===== config.mk =====
export PLATFORM = asap7
export DESIGN_NAME = secuenciador_control
export DESIGN_NICKNAME = d
export VERILOG_FILES = /design/src/rtl/micro_uaz_pkg.sv /design/src/rtl/alu_uaz.sv /design/src/rtl/secuenciador_control.sv
export SDC_FILE = /design/constraint.sdc
export NUM_CORES = 1
export LEC_CHECK = 0
export BUFFER_PORTS_ARGS = -buffer_cell BUFx2_ASAP7_75t_R
export CAP_MARGIN = 20
export CORE_ASPECT_RATIO = 0.9
export CORE_MARGIN = 1.2
export CORE_UTILIZATION = 50
export CORNER = WC
export DETAILED_ROUTE_END_ITERATION = 8
export PLACE_DENSITY = 0.8
export RECOVER_POWER = 50
export SLEW_MARGIN = 20
export SYNTH_ARGS = -nofsm -noshare
export SYNTH_HDL_FRONTEND = slang
export SYNTH_HIERARCHICAL = 1
export SYNTH_MINIMUM_KEEP_SIZE = 0
export SYNTH_SLANG_ARGS = --single-unit

===== constraint.sdc =====
# times in ps, capacitances in fF
create_clock -name clk -period 428 [get_ports clk]
set_input_delay 64.2 -clock clk [delete_from_list [all_inputs] [get_ports clk]]
set_output_delay 64.2 -clock clk [all_outputs]
set_load 10 [all_outputs]

===== src/rtl/micro_uaz_pkg.sv =====
// micro_uaz_pkg: opcodes, register-file write codes, field positions and FSM states of the UAZ micro
package micro_uaz_pkg;
  localparam logic [3:0] OP_NOP = 4'h0, OP_LDI = 4'h1, OP_ADD = 4'h2, OP_SUB = 4'h3,
                         OP_AND = 4'h4, OP_OR = 4'h5, OP_MOV = 4'h6, OP_JMP = 4'h7,
                         OP_JZ = 4'h8, OP_CALL = 4'h9, OP_RET = 4'hA, OP_HLT = 4'hF;
  localparam logic [2:0] HAB_NADA = 3'b000, HAB_R0 = 3'b001, HAB_R7 = 3'b011, HAB_RX = 3'b100;
  localparam int OP_MSB = 15, OP_LSB = 12, RX_MSB = 11, RX_LSB = 9;
  localparam int RY_MSB = 2, RY_LSB = 0, IMM_MSB = 7, IMM_LSB = 0;
  typedef enum logic [1:0] {BUSCAR, DECODIF, EJECUTAR, ALTO} estado_t;
endpackage


===== src/rtl/alu_uaz.sv =====
// alu_uaz: combinational 8-bit ALU for ADD/SUB/AND/OR, wrapping, no carry
module alu_uaz
  import micro_uaz_pkg::*;
(
  input  logic [3:0] op,
  input  logic [7:0] a,
  input  logic [7:0] b,
  output logic [7:0] resul
);
  always_comb
    resul = op == OP_ADD ? a + b :
            op == OP_SUB ? a - b :
            op == OP_AND ? a & b :
            op == OP_OR  ? a | b : 8'h00;
endmodule


===== src/rtl/secuenciador_control.sv =====
// secuenciador_control: fetch/decode/execute control unit of the UAZ micro (PC, IR, fetch timeout, FSM).
// Optional single-step mode via SECUENCIADOR_PASO_EN adds the PASO input.
module secuenciador_control
  import micro_uaz_pkg::*;
#(
  parameter logic [7:0] PC_INICIO  = 8'h00,
  parameter logic [3:0] MAX_ESPERA = 4'd15
) (
  input  logic        clk,
  input  logic        reset,
`ifdef SECUENCIADOR_PASO_EN
  input  logic        PASO,
`endif
  input  logic [15:0] PM_DATO,
  input  logic        PM_ACK,
  input  logic [7:0]  RX_DATO,
  input  logic [7:0]  RY_DATO,
  input  logic [7:0]  R0_DATO,
  output logic [7:0]  PM_ADDR,
  output logic        PM_REQ,
  output logic [2:0]  HAB,
  output logic [2:0]  RX,
  output logic [2:0]  RY,
  output logic [7:0]  DATO,
  output logic [7:0]  RESUL,
  output logic [7:0]  PC_VAL,
  output logic        DETENIDO,
  output logic        ERROR
);
  estado_t     estado;
  logic [15:0] ir;
  logic [7:0]  pc;
  logic [3:0]  espera;
  logic [3:0]  op;
  logic [7:0]  imm;
  logic [7:0]  pc_sig;
  logic        habil;
  logic        vence;
  logic        ilegal;
  logic        ir_unused;
`ifdef SECUENCIADOR_PASO_EN
  logic paso_d;
  logic paso_pend;
  // a captured PASO rising edge licenses exactly one fetch
  always_ff @(posedge clk or posedge reset)
    if (reset) begin
      paso_d    <= 1'b0;
      paso_pend <= 1'b0;
    end else begin
      paso_d    <= PASO;
      paso_pend <= (PASO & ~paso_d) | (paso_pend & ~(estado == BUSCAR && PM_ACK && !vence));
    end
  assign habil = paso_pend;
`else
  assign habil = 1'b1;
`endif
  assign op        = ir[OP_MSB:OP_LSB];
  assign imm       = ir[IMM_MSB:IMM_LSB];
  assign ir_unused = ir[8];
  assign RX        = op == OP_RET ? 3'd7 : ir[RX_MSB:RX_LSB];
  assign RY        = ir[RY_MSB:RY_LSB];
  assign PC_VAL    = pc + 8'd1;
  assign PM_ADDR   = pc;
  assign PM_REQ    = estado == BUSCAR && habil && !reset;
  assign DETENIDO  = estado == ALTO;
  assign DATO      = op == OP_LDI ? imm : RY_DATO;
  assign ilegal    = op inside {[4'hB:4'hE]};
  assign vence     = estado == BUSCAR && habil && espera == MAX_ESPERA - 4'd1;
  alu_uaz u_alu (.op(op), .a(RX_DATO), .b(RY_DATO), .resul(RESUL));
  always_comb
    HAB = estado != EJECUTAR ? HAB_NADA :
          op == OP_LDI || op == OP_MOV ? HAB_RX :
          op inside {OP_ADD, OP_SUB, OP_AND, OP_OR} ? HAB_R0 :
          op == OP_CALL ? HAB_R7 : HAB_NADA;
  always_comb
    pc_sig = op == OP_JMP || op == OP_CALL || (op == OP_JZ && R0_DATO == 8'h00) ? imm :
             op == OP_RET ? RX_DATO : PC_VAL;
  // the last permitted wait cycle times out even if PM_ACK shows up in it
  always_ff @(posedge clk or posedge reset)
    if (reset) begin
      estado <= BUSCAR;
      pc     <= PC_INICIO;
      ir     <= '0;
      espera <= '0;
      ERROR  <= 1'b0;
    end else
      case (estado)
        BUSCAR:
          if (vence) begin
            ERROR  <= 1'b1;
            estado <= ALTO;
          end else if (habil && PM_ACK) begin
            ir     <= PM_DATO;
            espera <= '0;
            estado <= DECODIF;
          end else if (habil)
            espera <= espera + 4'd1;
        DECODIF: estado <= EJECUTAR;
        EJECUTAR: begin
          pc     <= pc_sig;
          ERROR  <= ERROR | ilegal;
          estado <= op == OP_HLT ? ALTO : BUSCAR;
        end
        default: ;
      endcase
endmodule


* Word-level counts from Yosys, hierarchy flattened
Cells that the tools add are included.
** Storage, ports and cells
- Register bits after elaboration :: 31
- Latch bits :: 0
- RAM bits :: 0
- Memory bits (read-only) :: 0
- Word-level logic and storage cells :: 69
- Memories kept :: 0
** Operators by class
- $add $sub $neg :: 4
- Multiply operators :: 0
- Div/mod/pow operators :: 0
- Magnitude comparators :: 2
- Equality and inequality tests :: 18
- Shift-type cells :: 0
- Multiplexer cells :: 19
- Bitwise gates (word level) :: 4
- Reduce and logical (&&, ||, !) cells :: 17
** Operator list (count)
- 8-bit 2-to-1 mux :: 7
- 4-bit equality test (second input constant) :: 5
- 4-bit by 3-bit equality test with 1-bit output (second input constant) :: 4
- 2-bit 2-to-1 mux :: 5
- 3-bit 2-to-1 mux :: 3
- 8-bit by 1-bit adder with 8-bit output (second input constant) :: 1
- 8-bit adder :: 1
- 8-bit AND :: 1
- 4-bit by 2-bit equality test with 1-bit output (second input constant) :: 2
- 8-bit logical NOT :: 1
- 8-bit bitwise OR :: 1
- 8-bit subtractor :: 1
- 2-bit one-hot mux with 3 select lines :: 1
- 2-bit AND reduction :: 3
- 4-bit by 1-bit adder with 4-bit output (second input constant) :: 1
- 2-bit equality test (second input constant) :: 2
- 4-bit by 1-bit equality test with 1-bit output (second input constant) :: 1
- 4-bit >= comparator (second input constant) :: 1
- 4-bit <= comparator (second input constant) :: 1
- 1-bit logical AND :: 4
- 4-bit 2-to-1 mux :: 1
- 2-bit inequality test (second input constant) :: 2
- 4-bit nonzero test :: 1
- 1-bit logical OR :: 3
- 11 further kinds :: 11

* Logic depth before layout (Yosys ltp)
Gate-level depths: netlist of the first run.
- Depth in word-level cells :: 5
- Gate-level depth with buffers :: 9

* Hierarchy
Netlist of the first run, hierarchy kept.
** Modules (own cells, without submodules)
- secuenciador_control :: instances 1, cells each 238, area an instance 30.793 µm², sequential area each 11.372 µm²
- alu_uaz :: instances 1, cells each 122, area an instance 14.551 µm², sequential area each 0.000 µm²

* Least setup slack after synthesis of the first run
No wires, ideal clock.
- Path type :: reg-to-reg
- From :: register pc[0], in the netlist PM_ADDR[0]
- To :: register pc[7], in the netlist PM_ADDR[7]
- Library setup time :: 32.4 ps
- Arrival :: 549.7 ps
- Required time :: 395.6 ps
- Setup slack :: -154.1 ps
- Cell stages (with the launch flop) :: 8
- Clock period less this slack :: 582.1 ps
- Cell sequence :: DFFASRHQNx1 > BUFx6f > OR4x2 > OR4x1 > XNOR2x1 > AO21x1 > OA211x2 > BUFx6f
** Between the ends
- Cells in the longest elaborated chain, start to end :: 3
** RTL lines
- start, declared :: line secuenciador_control.sv:32 : logic [7:0] pc;
- start signal, assigned :: line secuenciador_control.sv:100 : pc <= pc_sig;
- 8-bit by 1-bit adder with 8-bit output :: line secuenciador_control.sv:62 : assign PC_VAL = pc + 8'd1;
- named net PC_VAL[7] :: line secuenciador_control.sv:26 : output logic [7:0] PC_VAL,
- 8-bit 2-to-1 mux :: line secuenciador_control.sv:77 : op == OP_RET ? RX_DATO : PC_VAL;
- 8-bit 2-to-1 mux :: line secuenciador_control.sv:76 : pc_sig = op == OP_JMP || op == OP_CALL || (op == OP_JZ && R0_DATO == 8'h00) ? imm :
The timed path passes the listed nets, and every way through them passes these cells.
A chain may end at the register's enable or synchronous reset.

* Worst setup path in the final report of the first run
- From :: register ir[14]
- To :: output port RESUL[6]
** Between the ends
- Cells in the longest elaborated chain, start to end :: 5
** RTL lines
- start, declared :: line secuenciador_control.sv:31 : logic [15:0] ir;
- start signal, assigned :: line secuenciador_control.sv:83 : ir <= '0;
- start signal, assigned :: line secuenciador_control.sv:93 : ir <= PM_DATO;
- 4-bit by 3-bit equality test with 1-bit output :: line alu_uaz.sv:14 : op == OP_OR ? a | b : 8'h00;
- 8-bit 2-to-1 mux :: line alu_uaz.sv:14
- 8-bit 2-to-1 mux :: line alu_uaz.sv:13 : op == OP_AND ? a & b :
- 8-bit 2-to-1 mux :: line alu_uaz.sv:12 : op == OP_SUB ? a - b :
- 8-bit 2-to-1 mux * :: line alu_uaz.sv:11 : resul = op == OP_ADD ? a + b :
- end, declared :: line secuenciador_control.sv:25 : output logic [7:0] RESUL,
Every way passes the cells marked *; elsewhere a longest branch is shown, timed or not.

==> summary.txt, run 1 <==
Footprint of the multi-input gates: 29.8 µm²
Die width: 12.4 µm
Top cells by area, synth: DFFASRHQNx1 (25%), AO21x1 (5.8%), NAND2x1 (5.8%)
Critical path class: flop to output port
Filler cell count: 413
Final #Nets: 584
Clock buffer depth: 2
Die Y: 11.4 µm
Final setup vio count: 30
Share of layout cells above drive strength 1: 61.2%
Routing usage on M4: 3.04%
CP max stage delay: 120 ps
First-pass GRT wire length: 1850 µm
Crit path required time: 364 ps
Cell variety after synth: 45
# clock sinks: 30
Mapped Cells: 360
Worst vdd ir: 7.21 mV
Pwr dens: 12600 nW/µm²
Largest net degree at the start of global routing: 34
Slew Limit Fails: 31
Pleak: 803 nW
Layout area overhead: 41.2%
Hpwl dp: 913 µm
Arr. time, crit path: 452 ps
GR Overflow Total: 0
Final WS setup: -88.1 ps
Slowest cell on the critical path: DFFASRHQNx1
# port buffers: 85
Slew Limit Headroom: -22.4%
Ys Warns: 33
GRT M2 Usage: 22.6%
Setup Skew: 8.36 ps
Synth top area share: 25.1%
Critical path, cell by cell: INVx4, OR3x1, OR3x1, AOI221x1, AO21x1, OR4x2, BUFx6f
Post-DP Area: 57.4 µm²
Drt wl/cell: 1.97 µm
Min Tclk post-route: 516 ps
Placed Instances: 578
Failing checks: slew limit, setup timing
Setup crit end kind: output port
Average size of a mapped cell: 0.126 µm²
Largest area contributor in the netlist: DFFASRHQNx1
Rows: 32
Unrepaired setup endpoints after global routing: yes
Post-synthesis sequential element count: 30
Clock latency on the worst-skew pair: 76 ps
Vias in the first global route: 3874
Status: finished, violations left
Main synth FF type: DFFASRHQNx1
Critical path fanouts, max: 4
Gpl congestion: 0.573
# diodes: 0
CP most frequent cell: OR3x1
FF+latch area: 11.4 µm²
Drt via density: 6.83
Commonest cells after routing, fill and taps aside: BUFx2 (114), BUFx6f (42), INVx1 (31)
Starting Density: 52.5%
CTS tree: done
Hold WC Path Type: primary input to flop
Cells on Worst Hold Path: 2
Clock Pin Slew Worst Setup and Hold Paths: 48 ps
Routed WL: 1190 µm
Root Buffer Master: BUFx2
CP Launch Type: flop
Sequential cell area fraction in the yosys report: 25.1%
Mapped Area: 45.3 µm²
# DRC: 0
Final hold vios: 0
Final Non-Filler Cells: 605
Worst-Margin Slew: 392 ps
Total CTS buffers: 5
Die area: 142 µm²
Total GRT Usage: 9.84%
Layer with the highest usage: M2
Tcrit/Tclk final: 121%
Design area: 64.0 µm²
Peak Freq: 1940 MHz
Post-DRT Antenna Nets: 0
Max cap viols: 0
Hold_buf cts: 0
H-tree depth: 2
M3 Use GR: 19.4%
Leading cell type in the layout, fill and taps excluded: BUFx2
DR vias: 4132
Worst reg2reg path depth: 7
Async set-reset flop share out of synthesis: 100%
# IOs: 87
R2R Setup Slk: -21 ps
1st-pass router iterations: 4
Iter 0 DRT Violations: 107
CORE AREA: 86.3 µm²
-- worst max-delay path, delay by kind of cell, from the launching register on --
family | cells | cell delay (ps)
AND/OR/NAND/NOR | 3 | 135
flip-flops | 1 | 120
buffers and inverters | 2 | 61
AO/OA/AOI/OAI | 2 | 58
-- path summary, 6_finish.rpt --
path,startpoint,to
setup / recovery,ir[14]$_DFFE_PP0P_,RESUL[6]
hold / removal,PM_DATO[6],ir[6]$_DFFE_PP0P_
setup reg to reg,ir[14]$_DFFE_PP0P_,PM_ADDR[2]$_DFFE_PP0P_
hold reg to reg,espera[1]$_DFFE_PP0P_,espera[1]$_DFFE_PP0P_
max in group asynchronous,reset,ir[4]$_DFFE_PP0P_
min in group asynchronous,reset,espera[0]$_DFFE_PP0P_
-- routing by layer --
| metal | vias up | wire length [µm] |
|---|---|---|
| M7 | - | 0 |
| M6 | 0 | 0 |
| M5 | 0 | 49 |
| M4 | 54 | 166 |
| M3 | 344 | 576 |
| M2 | 2188 | 398 |
| M1 | 1546 | - |
-- stage by stage --
step	setup slack, ps	TNS, ps	hold WS (ps)	util [%]	total power, W
3_3_place_gp	-104	-508	104	66.5	0.000651
6_report	-88.1	-1610	13.0	74.2	0.000807
5_1_grt	-102	-1986	6.53	74.2	0.000830
4_1_cts	-92.1	-1571	11.2	72.6	0.000780
2_1_floorplan	-130	-840	76.2	-	0.000576
3_5_place_dp	-112	-545	105	66.5	0.000656
-- cells in the mapped netlist, types with 2 or more instances --
cell type and count:
AO22x1 2, AO221x1 3, XNOR2x2 12, NOR2x1 18
NAND2x1 30, AO31x2 2, BUFx3 6, AND4x1 4
OR2x2 5, XNOR2x1 7, OA21x2 19, AO222x2 3
AOI221x1 4, OAI21x1 7, DFFASRHQNx1 30, AND2x2 26
OR4x1 7, INVx2 5, AOI211x1 2, BUFx2 14
MAJx2 16, AND2x4 2, AO211x2 2, AND3x1 12
BUFx6f 12, OR3x1 12, INVx1 32, AOI21x1 2
OA211x2 11, OR5x1 3, AO21x1 30, XOR2x2 7
-- layout make-up --
type / count / area share (%)
repair buffers: 178 / 26.5
clock buffers: 7 / 1.16
well taps: 64 / 2.92
tie cells: 30 / 2.05
flip-flops and latches: 30 / 17.8
inverters: 39 / 2.92
multi-input cells: 256 / 46.6
clock inverters: 1 / 0.137
-- repair_timing --
action                                  CTS  global route
resized for setup                       120            34
cloned                                    1             0
endpoints found under the setup margin   35            39
pin swaps                                17            21
setup buffers                            16             7
-- kinds of logic (layout without fill, tap and decap cells) --
group,Yosys count,after routing,synth area share (%)
AO/OA/AOI/OAI,91,91,23.8
XOR/XNOR,26,26,9.42
adder cells (fa/ha/maj),17,17,5.08
buffers and inverters,73,225,11.9
flip-flops,30,30,25.1
other,1,30,0.0965
AND/OR/NAND/NOR,122,122,24.6
-- where the power goes --
part | switching (W) | total, W | internal, W
logic | 0.000336 | 0.000616 | 0.000280
registers | 0.0000335 | 0.000144 | 0.000110
clock network | 0.0000229 | 0.0000469 | 0.0000240
-- sequential cells by signal, summed over array words and instances, names as in the netlist --
signal / flops
ir: 15
PM_ADDR: 8
espera: 4
estado: 2
ERROR: 1
(Power assumes the default switching activity.)
==> run 2: changes to the inputs <==
--- a/config.mk
+++ b/config.mk
@@ -9,10 +9,10 @@
 export CAP_MARGIN = 20
 export CORE_ASPECT_RATIO = 0.9
 export CORE_MARGIN = 1.2
-export CORE_UTILIZATION = 50
+export CORE_UTILIZATION = 55
 export CORNER = WC
 export DETAILED_ROUTE_END_ITERATION = 8
-export PLACE_DENSITY = 0.8
+export PLACE_DENSITY = 0.83
 export RECOVER_POWER = 50
 export SLEW_MARGIN = 20
 export SYNTH_ARGS = -nofsm -noshare
==> constraint.sdc (replaced) <==
# times in ps, capacitances in fF
create_clock -name clk -period 570 [get_ports clk]
set_input_delay 57 -clock clk [delete_from_list [all_inputs] [get_ports clk]]
set_output_delay 57 -clock clk [all_outputs]
set_load 10 [all_outputs]
==> run 2 against run 1 <==
Net effect:
- count of clock-buffer cells in the layout down 1
- non-clock buffer count fell by 76
- critical path type unchanged
- clock skew down 2.4 ps
- the flow finishes with violations (slew limit)
- critical path depth did not move
- first-iteration DRC count rose by 11%
==> summary.txt, run 2 (synthesis gave the netlist of run 1 again) <==
Register share of total power: 22.0% (+4.2 points)
Most flop-heavy register: ir
Drt via density: 7.02 (+2.9%)
Worst-Margin Slew: 394 ps (+2.61 ps)
Setup Skew: 6.00 ps (-2.36 ps)
CP Launch Type: flop
Status: finished, violations left
# port buffers: 85 (unchanged)
Die width: 12.0 µm (-3.8%)
Crit path required time: 513 ps (+149 ps)
Pleak: 548 nW (-32%)
# diodes: 0 (unchanged)
Post-DRT Antenna Nets: 0 (unchanged)
Routed WL: 972 µm (-18%)
Clock latency on the worst-skew pair: 73 ps (-3 ps)
Switch Pwr: 0.000266 W (-32%)
GR Overflow Total: 0 (unchanged)
# DRC: 0 (unchanged)
Clock share of power: 5.4% (-0.4 points)
Int Pwr: 0.000229 W (-45%)
Hpwl dp: 787 µm (-14%)
Setup crit end kind: output port
# IOs: 87 (unchanged)
Filler cell count: 449 (+8.7%)
Layout area overhead: 16.8%
Final #Nets: 508 (-13%)
Starting Density: 57.0% (+4.5 points)
Vias in the first global route: 3475 (-10%)
Drt wl/cell: 1.85 µm (-5.9%)
Worst vdd ir: 2.50 mV (-65%)
Hold WC Path Type: primary input to flop
First-pass GRT wire length: 1580 µm (-15%)
Peak Freq: 1810 MHz
Arr. time, crit path: 496 ps (+44 ps)
Switching Share: 53.7% (+5.2 points)
Min Tclk post-route: 553 ps
Reg-to-Reg Start: estado[1]$_DFFE_PP0P_
CTS tree: done
Critical path fanouts, max: 10 (+6)
Max cap viols: 0 (unchanged)
Commonest cells after routing, fill and taps aside: BUFx2 (104), INVx1 (33)
Total GRT Usage: 8.87% (-0.97 points)
H-tree depth: 2 (unchanged)
Finished Core Util: 66.6% (-7.6 points)
Slew Limit Headroom: -23.3% (-0.82 points)
Root Buffer Master: BUFx2
Pwr dens: 9360 nW/µm² (-26%)
CP startpoint: ir[14]$_DFFE_PP0P_
Total power: 0.000496 W (-39%)
CORE AREA: 79.5 µm² (-7.8%)
Final setup vio count: 0 (-100%)
Slew Limit Fails: 31 (unchanged)
Rows: 31 (-3.1%)
Critical path class: flop to output port
Largest net degree at the start of global routing: 31 (-8.8%)
Total CTS buffers: 5 (unchanged)
Largest register FFs: 15 (unchanged)
Tcrit/Tclk final: 97.0%
Share of layout cells above drive strength 1: 48.6% (-13 points)
R2R Setup Slk: 109 ps (+130 ps)
Iter 0 DRT Violations: 119 (+11%)
Gpl congestion: 0.586 (+2.4%)
# clock sinks: 30 (unchanged)
Failing checks: slew limit
Combinational share of power: 72.7% (-3.7 points)
DR vias: 3688 (-11%)
Final hold vios: 0 (unchanged)
Die area: 132 µm² (-7.3%)
1st-pass router iterations: 4 (unchanged)
Clock buffer depth: 2 (unchanged)
Clock Pin Slew Worst Setup and Hold Paths: 42 ps (-7 ps)
Hold_buf cts: 0 (unchanged)
Die Y: 11.0 µm (-3.7%)
Worst reg2reg path depth: 4 (-3)
Worst Setup EP: RESUL[6]
Leading cell type in the layout, fill and taps excluded: BUFx2
End of the worst register-to-register path: ir[10]$_DFFE_PP0P_
run 2: cell count changes in the layout (fill, tap and decap cells not counted), moves of 6 or more:
cell / change
BUFx6f: -42
BUFx3: -22
AO21x1: +10
AO21x2: -10
BUFx2: -10
AND2x2: +6
AND2x4: -6
run 2: metrics by stage:
stage	std cells	hold WS, ps	setup WS [ps]	instance area [µm²]	TNS (ps)
2_1_floorplan	389	69.0	10.2	46.6	0
3_3_place_gp	514	97.2	41.7	52.0	0
3_5_place_dp	514	97.4	34.9	52.0	0
4_1_cts	525	8.92	14.6	52.9	0
5_1_grt	525	5.10	-1.85	53.0	-1.85
6_report	525	11.7	17.1	53.0	0
run 2: how the worst min path moves through the flow:
stage	cells after the start	to	startpoint	slack (ps)
6_report	2	ir[5]$_DFFE_PP0P_	PM_DATO[5]	12
5_1_grt	2	ir[7]$_DFFE_PP0P_	PM_DATO[7]	5
4_1_cts	2	ir[0]$_DFFE_PP0P_	PM_DATO[0]	9
3_5_place_dp	2	ir[0]$_DFFE_PP0P_	PM_DATO[0]	97
3_3_place_gp	2	ir[4]$_DFFE_PP0P_	PM_DATO[4]	97
2_1_floorplan	2	estado[0]$_DFFE_PP0P_	PM_ACK	69
run 2: repair_timing:
item,in CTS,in global routing
gates resized for setup,0,2
setup buffers,5,0
pin swaps,0,1
gates cloned,0,0
endpoints found under the setup margin,1,3
endpoints found under the hold margin,0,0
run 2: final cells by class:
class / count / area [µm²] / share of cell area, %
well taps: 62 / 1.81 / 3.41
inverters: 39 / 1.84 / 3.47
clock buffers: 6 / 0.539 / 1.02
flip-flops and latches: 30 / 11.4 / 21.5
repair buffers: 102 / 7.51 / 14.2
multi-input cells: 256 / 28.6 / 54.0
tie cells: 30 / 1.31 / 2.48
run 2: routing by layer:
metal / routed length [µm] / up-vias / share of wire (%) / global-route usage, %
M7: 0 / - / 0 / 0
M6: 0 / 0 / 0 / 0
M5: 53 / 0 / 5.5 / 3.62
M4: 105 / 57 / 11 / 2.66
M3: 468 / 265 / 48 / 17.6
M2: 345 / 1976 / 35 / 19.3
M1: - / 1390 / - / -
run 2: power by group through the flow:
stage | clock network (W) | registers, W | logic, W
floorplan | 0 | 0.000108 | 0.000318
CTS | 0.0000270 | 0.000108 | 0.000361
detailed placement | 0 | 0.000111 | 0.000354
finish | 0.0000267 | 0.000109 | 0.000360
global route | 0.0000288 | 0.000111 | 0.000373
global placement | 0 | 0.000111 | 0.000350
run 2: critical path: stages, from the launching register on:
cell and delay [ps]:
DFFASRHQNx1 121, INVx4 33, OR3x1 47, NOR2x2 34
AND2x2 40, AO21x1 30, OR4x1 58, BUFx2 56
==> run 3: changes to the inputs <==
--- a/config.mk
+++ b/config.mk
@@ -14,6 +14,7 @@
 export DETAILED_ROUTE_END_ITERATION = 8
 export PLACE_DENSITY = 0.83
 export RECOVER_POWER = 50
+export SETUP_SLACK_MARGIN = 50.0
 export SLEW_MARGIN = 20
 export SYNTH_ARGS = -nofsm -noshare
 export SYNTH_HDL_FRONTEND = slang
==> run 3 against run 2 <==
Net effect:
- the flow still finishes with violations (slew limit)
- combinational power up 5%
- first-iteration DRC count down 22%
- count of clock-buffer cells in the layout up 1
- flip-flop and latch count unchanged
- register-to-register slack worse by 24 ps
- design area up 4.3%
- global-route usage up 0.34 points
- routed wire length up 6.6%
- hold slack worse by 5.0 ps
- worst setup slack better by 32 ps
- non-clock buffer count up 17
- utilization up 2.9 points
- critical path type unchanged
- largest power group unchanged
==> summary.txt, run 3 (synthesis gave the netlist of run 1 again) <==
Clock buffer depth: 2 (unchanged)
Largest register FFs: 15 (unchanged)
# DRC: 0 (unchanged)
Setup crit end kind: output port
Slew Limit Headroom: -22.4% (+0.88 points)
Failing checks: slew limit
CP startpoint: ir[14]$_DFFE_PP0P_
Peak Freq: 1920 MHz (+6.1%)
Pwr dens: 9410 nW/µm² (+0.57%)
Total power: 0.000520 W (+4.9%)
Commonest cells after routing, fill and taps aside: BUFx2 (106), INVx1 (33), DFFASRHQNx1 (30), TIEHIx1 (30), AO21x1 (30)
Min Tclk post-route: 521 ps (-32.0 ps)
Routed WL: 1040 µm (+6.6%)
Worst reg2reg path depth: 7 (+3)
Placed Instances: 514 (unchanged)
Final #Nets: 525 (+3.3%)
Crit path required time: 513 ps (about the same)
Switch Pwr: 0.000273 W (+2.5%)
Status: finished, violations left
H-tree depth: 2 (unchanged)
Worst Setup EP: RESUL[6]
Root Buffer Master: BUFx2
Largest net degree at the start of global routing: 34 (+9.7%)
First-pass GRT wire length: 1630 µm (+3.4%)
# IOs: 87 (unchanged)
Starting Density: 57.0% (unchanged)
Tcrit/Tclk final: 91.4% (-5.6 points)
Drt wl/cell: 1.90 µm (+2.9%)
Switching Share: 52.5% (-1.2 points)
Worst vdd ir: 5.44 mV (+120%)
Hpwl dp: 816 µm (+3.8%)
Die width: 12.0 µm (unchanged)
Reg-to-Reg Start: ir[13]$_DFFE_PP0P_
Final Non-Filler Cells: 544 (+3.6%)
Worst-Margin Slew: 392 ps (-2.81 ps)
Most flop-heavy register: ir
DR vias: 3749 (+1.7%)
Setup Skew: 9.86 ps (+3.85 ps)
Int Pwr: 0.000246 W (+7.6%)
Clock share of power: 6.8% (+1.4 points)
Hold WC Path Type: primary input to flop
# clock sinks: 30 (unchanged)
Total CTS buffers: 5 (unchanged)
Iter 0 DRT Violations: 93 (-22%)
CP max stage delay: 123 ps (+2 ps)
Clock latency on the worst-skew pair: 78 ps (+5 ps)
Unrepaired setup endpoints after global routing: yes
Critical path, cell by cell: INVx4, OR3x1, NOR2x2, AND2x2, AO21x1, OR4x1, BUFx6f
Slew Limit Fails: 31 (unchanged)
Final setup vio count: 0 (unchanged)
Pre-CTS WS: 39.7 ps (+4.87 ps)
Max cap viols: 0 (unchanged)
End of the worst register-to-register path: PM_ADDR[2]$_DFFE_PP0P_
Final hold vios: 0 (unchanged)
Critical path class: flop to output port
Die Y: 11.0 µm (unchanged)
Post-DRT Antenna Nets: 0 (unchanged)
Vias in the first global route: 3491 (+0.46%)
Layout area overhead: 21.8%
R2R Setup Slk: 85 ps (-24 ps)
# port buffers: 85 (unchanged)
Die area: 132 µm² (unchanged)
GR Overflow Total: 0 (unchanged)
Post-DP Area: 52.1 µm² (+0.17%)
Design area: 55.2 µm² (+4.3%)
Pleak: 600 nW (+9.4%)
Rows: 31 (unchanged)
1st-pass router iterations: 4 (unchanged)
CTS tree: done
Final WS setup: 49.0 ps (+32.0 ps)
Total GRT Usage: 9.21% (+0.34 points)
Cells on Worst Hold Path: 2 (unchanged)
CORE AREA: 79.5 µm² (unchanged)
# diodes: 0 (unchanged)
Sum Neg Setup Slack: 0 ps (unchanged)
CP Launch Type: flop
Combinational share of power: 72.7% (about the same)
Drt via density: 6.89 (-1.9%)
Gpl congestion: 0.592 (+0.89%)
Share of layout cells above drive strength 1: 51.5% (+2.9 points)
Leading cell type in the layout, fill and taps excluded: BUFx2
Slowest cell on the critical path: DFFASRHQNx1
Register share of total power: 20.6% (-1.4 points)
Clock Pin Slew Worst Setup and Hold Paths: 49 ps (+8 ps)
Arr. time, crit path: 464 ps (-32 ps)
Critical path fanouts, max: 6 (-4)
[run 3: changes by cell type in the layout (fill, tap and decap cells not counted), moves of 2 or more]
cell and delta:
AND2x2 -2, AND2x4 +2, BUFx2 +2, BUFx3 +10, BUFx6f +5, INVx4 +2
[run 3: layout make-up]
cell class,count,area [µm²]
well taps,62,1.81
clock inverters,1,0.0875
clock buffers,7,0.744
inverters,39,1.85
tie cells,30,1.31
flip-flops and latches,30,11.4
fillers,430,24.3
multi-input cells,256,28.8
repair buffers,119,9.26
[run 3: worst max-delay path, delay by kind of cell, from the launching register on]
kind / cells / cell delay [ps]
AOI/OAI and AO/OA: 1 / 30
buffers and inverters: 2 / 64
DFF: 1 / 123
and+or+nand+nor: 4 / 169
[run 3: how the worst min path moves through the flow]
stage | start | endpoint
6_report | PM_DATO[15] | ir[15]$_DFFE_PP0P_
5_1_grt | PM_DATO[15] | ir[15]$_DFFE_PP0P_
4_1_cts | PM_DATO[4] | ir[4]$_DFFE_PP0P_
3_5_place_dp | PM_DATO[4] | ir[4]$_DFFE_PP0P_
3_3_place_gp | PM_DATO[1] | ir[1]$_DFFE_PP0P_
2_1_floorplan | PM_ACK | estado[0]$_DFFE_PP0P_
[run 3: per-stage QoR]
stage                     util [%]  hold slack, ps
final                         69.4            6.71
after global routing          69.4           0.189
after CTS                     68.1            4.64
after detailed placement      65.5            97.5
after global placement        65.5            97.3
after floorplan                  -            69.0
[run 3: routing by layer]
layer  vias up  track usage (%)  wire, µm
M7           -                0         0
M6           0                0         0
M5           0             3.21        48
M4          53             2.96       119
M3         288             17.5       495
M2        1982             21.3       373
M1        1426                -         -
[run 3: timing repair]
item	CTS	global route
hold buffers	0	8
resized for setup	22	13
setup buffers	11	2
pin swaps	4	3
cloned	0	1
endpoints found under the hold margin	0	8
endpoints found under the setup margin	23	16
[run 3: power groups by stage]
stage | Combinational [W] | Sequential, W | Clock [W]
after detailed placement | 0.000355 | 0.000112 | 0
final | 0.000378 | 0.000107 | 0.0000353
after global routing | 0.000390 | 0.000108 | 0.0000373
after floorplan | 0.000320 | 0.000108 | 0
after global placement | 0.000352 | 0.000112 | 0
after CTS | 0.000371 | 0.000107 | 0.0000353
